### src/rtl/fpu_seq_pkg.sv
`default_nettype none
// ============================================================================
// Module : fpu_seq_pkg
// Brief  : Shared state type, op encodings and constants for the FPU sequencer
// Rev    : 1.0
// ============================================================================
package fpu_seq_pkg;

    typedef enum logic [2:0] {
        ST_IDLE      = 3'd0,
        ST_ISSUE     = 3'd1,
        ST_WAIT_LOW  = 3'd2,
        ST_WAIT_DONE = 3'd3,
        ST_HOLD      = 3'd4
    } seq_state_e;

    localparam logic [1:0]  OP_ADD  = 2'b00;
    localparam logic [1:0]  OP_SUB  = 2'b01;
    localparam logic [1:0]  OP_MUL  = 2'b10;
    localparam logic [1:0]  OP_DIV  = 2'b11;

    localparam logic [31:0] FP_QNAN = 32'h7FC0_0000;

endpackage
`default_nettype wire

### src/rtl/fpu_cmd_fifo.sv
`default_nettype none
// ============================================================================
// Module : fpu_cmd_fifo
// Brief  : Synchronous command FIFO, registered count, no fall-through
// Rev    : 1.0
// ============================================================================
module fpu_cmd_fifo
    import fpu_seq_pkg::*;
#(
    parameter int DEPTH = 4,
    parameter int WIDTH = 70
) (
    input  logic                     clk,
    input  logic                     rst,
    input  logic                     wr_en_i,
    input  logic [WIDTH-1:0]         wr_data_i,
    input  logic                     rd_en_i,
    output logic [WIDTH-1:0]         rd_data_o,
    output logic                     full_o,
    output logic                     empty_o,
    output logic [$clog2(DEPTH):0]   count_o
);

    localparam int ADDR_W = $clog2(DEPTH);
    localparam logic [ADDR_W:0] FULL_CNT = (ADDR_W + 1)'(DEPTH);

    logic [WIDTH-1:0]  mem_q [DEPTH];
    logic [ADDR_W-1:0] wr_ptr_q;
    logic [ADDR_W-1:0] rd_ptr_q;
    logic [ADDR_W:0]   count_q;
    logic              w_push;
    logic              w_pop;

    // Full/empty come from the registered count, so a same-cycle pop never frees a slot early.
    assign full_o    = (count_q == FULL_CNT);
    assign empty_o   = (count_q == '0);
    assign count_o   = count_q;
    assign rd_data_o = mem_q[rd_ptr_q];

    assign w_push = wr_en_i && !full_o;
    assign w_pop  = rd_en_i && !empty_o;

    always_ff @(posedge clk) begin
        if (w_push) begin
            mem_q[wr_ptr_q] <= wr_data_i;
        end
    end

    always_ff @(posedge clk or posedge rst) begin
        if (rst) begin
            wr_ptr_q <= '0;
            rd_ptr_q <= '0;
            count_q  <= '0;
        end else begin
            if (w_push) begin
                wr_ptr_q <= wr_ptr_q + ADDR_W'(1);
            end
            if (w_pop) begin
                rd_ptr_q <= rd_ptr_q + ADDR_W'(1);
            end
            case ({w_push, w_pop})
                2'b10:   count_q <= count_q + (ADDR_W + 1)'(1);
                2'b01:   count_q <= count_q - (ADDR_W + 1)'(1);
                default: count_q <= count_q;
            endcase
        end
    end

endmodule
`default_nettype wire

### src/rtl/fpu_cmd_sequencer.sv
`default_nettype none
// ============================================================================
// Module : fpu_cmd_sequencer
// Brief  : Queues FPU commands, issues them one at a time, returns tagged results
// Rev    : 1.0
// ============================================================================
module fpu_cmd_sequencer
    import fpu_seq_pkg::*;
#(
    parameter int DEPTH   = 4,
    parameter int TAG_W   = 4,
    parameter int TIMEOUT = 64
) (
    input  logic             clk,
    input  logic             rst,
    input  logic             cmd_valid,
    output logic             cmd_ready,
    input  logic [31:0]      cmd_a,
    input  logic [31:0]      cmd_b,
    input  logic [1:0]       cmd_op,
    input  logic [TAG_W-1:0] cmd_tag,
    output logic [31:0]      fpu_a,
    output logic [31:0]      fpu_b,
    output logic [1:0]       fpu_op,
    output logic             fpu_start,
    input  logic [31:0]      fpu_r,
    input  logic             fpu_done,
    output logic             res_valid,
    input  logic             res_ready,
    output logic [31:0]      res_data,
    output logic [TAG_W-1:0] res_tag,
    output logic             res_timeout,
    output logic             busy
);

    localparam int FIFO_W = 66 + TAG_W;
    localparam int CNT_W  = $clog2(TIMEOUT + 1);
    localparam int FCNT_W = $clog2(DEPTH) + 1;
    localparam logic [CNT_W-1:0] TMO_LAST = CNT_W'(TIMEOUT - 1);

    seq_state_e        state_q, state_d;
    logic [31:0]       fpu_a_q, fpu_b_q;
    logic [1:0]        fpu_op_q;
    logic [TAG_W-1:0]  res_tag_q;
    logic [31:0]       res_data_q;
    logic              res_timeout_q;
    logic [CNT_W-1:0]  tmo_cnt_q;

    logic [FIFO_W-1:0] w_fifo_wdata;
    logic [FIFO_W-1:0] w_fifo_rdata;
    logic              w_fifo_full;
    logic              w_fifo_empty;
    logic [FCNT_W-1:0] w_fifo_count;
    logic              w_pop;
    logic              w_cnt_clr;
    logic              w_cnt_inc;
    logic              w_load_res;
    logic              w_res_nan;
    logic              w_tmo_hit;

    assign w_fifo_wdata = {cmd_tag, cmd_op, cmd_a, cmd_b};

    fpu_cmd_fifo #(
        .DEPTH (DEPTH),
        .WIDTH (FIFO_W)
    ) u_fifo (
        .clk       (clk),
        .rst       (rst),
        .wr_en_i   (cmd_valid),
        .wr_data_i (w_fifo_wdata),
        .rd_en_i   (w_pop),
        .rd_data_o (w_fifo_rdata),
        .full_o    (w_fifo_full),
        .empty_o   (w_fifo_empty),
        .count_o   (w_fifo_count)
    );

    assign w_tmo_hit = (tmo_cnt_q >= TMO_LAST);

    always_ff @(posedge clk or posedge rst) begin
        if (rst) begin
            state_q <= ST_IDLE;
        end else begin
            state_q <= state_d;
        end
    end

    // A real completion is checked before the timeout, so it wins a same-cycle tie.
    always_comb begin
        state_d    = state_q;
        w_pop      = 1'b0;
        fpu_start  = 1'b0;
        w_cnt_clr  = 1'b0;
        w_cnt_inc  = 1'b0;
        w_load_res = 1'b0;
        w_res_nan  = 1'b0;
        case (state_q)
            ST_IDLE: begin
                if (!w_fifo_empty) begin
                    w_pop   = 1'b1;
                    state_d = ST_ISSUE;
                end
            end
            ST_ISSUE: begin
                fpu_start = 1'b1;
                w_cnt_clr = 1'b1;
                state_d   = ST_WAIT_LOW;
            end
            ST_WAIT_LOW: begin
                w_cnt_inc = 1'b1;
                if (!fpu_done) begin
                    state_d = ST_WAIT_DONE;
                end else if (w_tmo_hit) begin
                    w_load_res = 1'b1;
                    w_res_nan  = 1'b1;
                    state_d    = ST_HOLD;
                end
            end
            ST_WAIT_DONE: begin
                w_cnt_inc = 1'b1;
                if (fpu_done) begin
                    w_load_res = 1'b1;
                    state_d    = ST_HOLD;
                end else if (w_tmo_hit) begin
                    w_load_res = 1'b1;
                    w_res_nan  = 1'b1;
                    state_d    = ST_HOLD;
                end
            end
            ST_HOLD: begin
                if (res_ready) begin
                    state_d = ST_IDLE;
                end
            end
            default: state_d = ST_IDLE;
        endcase
    end

    always_ff @(posedge clk or posedge rst) begin
        if (rst) begin
            fpu_a_q       <= '0;
            fpu_b_q       <= '0;
            fpu_op_q      <= '0;
            res_tag_q     <= '0;
            res_data_q    <= '0;
            res_timeout_q <= 1'b0;
            tmo_cnt_q     <= '0;
        end else begin
            if (w_pop) begin
                fpu_b_q   <= w_fifo_rdata[31:0];
                fpu_a_q   <= w_fifo_rdata[63:32];
                fpu_op_q  <= w_fifo_rdata[65:64];
                res_tag_q <= w_fifo_rdata[FIFO_W-1:66];
            end
            if (w_cnt_clr) begin
                tmo_cnt_q <= '0;
            end else if (w_cnt_inc) begin
                tmo_cnt_q <= tmo_cnt_q + CNT_W'(1);
            end
            if (w_load_res) begin
                res_data_q    <= w_res_nan ? FP_QNAN : fpu_r;
                res_timeout_q <= w_res_nan;
            end
        end
    end

    assign cmd_ready   = !w_fifo_full;
    assign fpu_a       = fpu_a_q;
    assign fpu_b       = fpu_b_q;
    assign fpu_op      = fpu_op_q;
    assign res_valid   = (state_q == ST_HOLD);
    assign res_data    = res_data_q;
    assign res_tag     = res_tag_q;
    assign res_timeout = res_timeout_q;
    assign busy        = (state_q != ST_IDLE) || (w_fifo_count != '0);

endmodule
`default_nettype wire

### config.mk
export PLATFORM = ihp-sg13g2
export DESIGN_NAME = fpu_cmd_sequencer
export DESIGN_NICKNAME = d
export VERILOG_FILES = /design/src/rtl/fpu_seq_pkg.sv /design/src/rtl/fpu_cmd_fifo.sv /design/src/rtl/fpu_cmd_sequencer.sv
export SDC_FILE = /design/constraint.sdc
export NUM_CORES = 1
export LEC_CHECK = 0
export ABC_AREA = 1
export BUFFER_PORTS_ARGS = -buffer_cell sg13g2_buf_2
export CAP_MARGIN = 10
export CORE_MARGIN = 20
export CORE_UTILIZATION = 52
export CTS_CLUSTER_SIZE = 4
export DETAILED_ROUTE_END_ITERATION = 10
export HOLD_SLACK_MARGIN = 0.08
export PLACE_DENSITY = 0.8
export SETUP_SLACK_MARGIN = 0.1
export SKIP_LAST_GASP = 1
export SYNTH_ARGS = -nofsm -noshare
export SYNTH_HDL_FRONTEND = slang
export SYNTH_SLANG_ARGS = --single-unit
### constraint.sdc
create_clock -name clk -period 3 [get_ports clk]
set_input_delay 0.6 -clock clk [delete_from_list [all_inputs] [get_ports clk]]
set_output_delay 0.6 -clock clk [all_outputs]
set_load 0.1 [all_outputs]
==> summary.md <==
| Metric | Value |
|---|---|
| Fraction of layout instances using a drive strength above 1 | about 14% |
| Minimum clock period | 1890 ps |
| Worst min-delay path startpoint | u_fifo.mem_q[0][43]$_DFFE_PP_ |
| Setup skew after layout | approximately 5.5 ps |
| Top post-synthesis cells by area | dfrbpq_1, o21ai_1, nand2_1, mux2_1, buf_8 |
| DPL Wire Length | 47900 um |
| Total internal power | 19.1 mW |
| Leakage power figure | 1640 nW |
| Measured slew at the worst slew-check pin | 452 ps |
| Wire length of the first global-routing pass | 100000 um |
| Number of buffers inserted during clock tree synthesis | 117 |
| Endpoint of the worst register-to-register path | fpu_a[22]$_DFFE_PP0P_ |
| Maximum number of pins on one net before global-route repair | 17 |
| Endpoints failing hold | 0 |
| Syn. warnings | 1 |
| Most frequent cell after synthesis | o21ai_1 |
| Headroom to the max-slew limit | 82.0% |
| Maximum ir drop on the vdd rail | around 0.015 V |
| Buffer levels on the longest clock path | 3 |
| Sequential-to-total area share from yosys stat | 59.3% |
| Tap cell instance count | 0 |
| Root buffer selected by CTS | buf_8 |
| Clock power frac | 30.3% |
| Maximum clock rate | 528 MHz |
| Cell Area, Synth | 33100 sq um |
| Worst Hold Path Cells | 2 |
| Initial antenna violation count | 0 |
| Cell Pwr Density | around 650 nW/um^2 |
| Kind of critical path | register to register |
| Result of the run | complete, but fails checks |
| Sinks on Clock Net | 400 |
| Distinct cell type count of the synthesized netlist | 27 |
| Element type at the critical path end | register |
| Violations in the final reports | fanout limit |
| Leading post-synthesis cells by instance count | o21ai_1, dfrbpq_1, nand2_1 |
| Arrival @ worst endpoint | around 2200 ps |
| Synth top area share | 59.3% |
| Biggest fanout along the worst timing path | 8 |
| Number of storage elements in the synthesis netlist | 400 |
| Die Span Y | 292 um |
| Final antenna-violating net count | 0 |
| Layout Nets | 2654 |
| Total DRC errors in the routed layout | 0 |
| DRT Metal2 WL | 35000 um |
| Logic pwr share | 27.7% |
| Depth of the most critical reg-to-reg path | 7 |
| Core occupancy in the finished layout | 67.3% |
| Avg Vias per Cell | ~5.7 |
| Width of the die | 292 um |
| Row cnt | 66 |
| Cells after synthesis | 1862 |
| Die outline area | about 85000 sq um |
| Iteration count of the initial detailed-routing pass | 5 |
| Metal4 wire len | about 1900 um |
| DR vias | between 10000 and 15000 |
| Share of total power consumed by net switching | 30.4% |
| Final Max Slew Viols | 0 |
| Max-fanout violation count | 1 |
| Unrepaired setup endpoints after global routing | no |
| Hold-critical path endpoint | u_fifo.mem_q[0][43]$_DFFE_PP_ |
| Worst hold margin | 285 ps |
| Placer's final routability congestion estimate | 0.524 |
| Global router's overall resource usage | 9.78% |
| Initial standard-cell utilization of the core | 52.6% |
| Area of the core | 62900 sq um |
| Routed length per instance | roughly 25 um |
| Global route overflow | 0 |
| Clock tree from TritonCTS | done |
| Number of inserted diodes | 0 |
| Number of placed I/O pins | 214 |
| Detailed-routed wire length on Metal3 | 27400 um |
| Finish-stage setup viols | 0 |
| Max cap viols | 0 |
| Average footprint of a synthesized cell | about 18 sq um |
| Fill count | 2840 |
| Worst hold-check path type | register to register |
| Number of buffers inserted to repair setup after CTS | 0 |
| Required time worst endpoint | roughly 3300 ps |
| Area grow syn2layout | 27.9% |
| Net Switching | between 8 and 9 mW |
| Slack of the worst reg-to-reg path | 1110 ps |
| IO Port Bufs | 213 |
| Total detailed-routing wirelength | 64300 um |
| Worst flop-to-flop path startpoint | state_q[1]$_DFFE_PP0P_ |
| Portion of total power attributed to sequential cells | about two fifths |
| Clk Latency, worst-skew pair | 410 ps |
| Count of hold-fix buffers inserted at cts | 0 |
| Startpoint class of the critical path | register |
| Fin crit share | 63.1% |
| Post-synth top area cell | dfrbpq_1 |
| Cells resized by post-CTS repair | 0 |
| Vias in the first global route | 14994 |
| H-tree levels | 4 |
| Clock transition at the registers of the reported paths | approximately 20 ps |
| Number of DRC markers in iteration 0 | 723 |
| Setup TNS | 0 ps |
| Top flip-flop cell by instance count after synthesis | dfrbpq_1 |
-- layout by cell type (no fill, tap or decap), types with 75 or more instances in the layout --
cell type / instances
nand2_1: 358
dfrbpq_1: 400
buf_2: 217
buf_16: 128
nor2_1: 78
inv_1: 158
o21ai_1: 499
tiehi: 280
buf_1: 201
a21oi_1: 75
-- worst max-delay path: stages (launching register included) --
cell and delay, ps:
dfrbpq_1 240, nor3_2 140, nand2_1 260, inv_4 130, buf_1 260, buf_1 320
buf_1 210, mux2_1 190
-- worst max-delay path by stage --
stage,start,endpoint,cells past startpoint
5_1_grt,state_q[1]$_DFFE_PP0P_,fpu_a[24]$_DFFE_PP0P_,7
6_report,state_q[1]$_DFFE_PP0P_,fpu_a[22]$_DFFE_PP0P_,7
4_1_cts,state_q[1]$_DFFE_PP0P_,fpu_a[17]$_DFFE_PP0P_,7
3_3_place_gp,cmd_valid,u_fifo.mem_q[0][62]$_DFFE_PP_,8
3_5_place_dp,cmd_valid,u_fifo.mem_q[0][66]$_DFFE_PP_,8
2_1_floorplan,rst,fpu_a[0]$_DFFE_PP0P_,1
-- registers in the layout, indices dropped and copies added, names as in the netlist --
name,cells
u_fifo.mem_q,280
fpu_a,32
fpu_b,32
res_data,32
tmo_cnt_q,7
res_tag,4
state_q,3
u_fifo.count_o,3
fpu_op,2
u_fifo.rd_ptr_q,2
u_fifo.wr_ptr_q,2
res_timeout,1
-- cell families after synthesis --
group | synth area share, %
AOI/OAI and AO/OA | 15.8
and+or+nand+nor | 11.9
DFF | 59.3
buffers and inverters | 8.97
muxes | 3.84
xor gates and xnor gates | 0.263
other | 0.0219
-- routing by layer --
layer	vias up	part of all wire, %	track usage [%]
Metal1	7573	-	-
Metal2	6736	54	25.0
Metal3	309	43	14.9
Metal4	2	2.9	0.212
Metal5	-	0.072	0
-- per-stage QoR --
stage	std cells	cell area [sq um]	setup WS (ps)	power, mW
finish	2557	42300	1110	27.5
floorplan	2141	35100	137	17.5
CTS	2557	42300	1100	27.6
global route	2557	42300	918	28.6
global placement	2428	36500	1030	18.8
detailed placement	2428	36500	951	19.1
-- area by class of cell --
cell class / count / area, sq um / area share [%]
sequential: 400 / 19600 / 46.3
multi-input combinational: 1166 / 10500 / 24.8
clock buffer: 129 / 5830 / 13.8
timing repair buffer: 419 / 3440 / 8.14
tie: 280 / 2030 / 4.80
inverter: 163 / 904 / 2.14
-- power groups by stage --
stage | combinational (mW) | clock (mW) | sequential (mW)
CTS | 7.62 | 8.37 | 11.6
detailed placement | 7.52 | 0 | 11.6
global placement | 7.30 | 0 | 11.5
floorplan | 4.08 | 0 | 13.5
finish | 7.62 | 8.33 | 11.6
global route | 8.29 | 8.60 | 11.7
No activity file was read; power rests on OpenSTA's default activity.
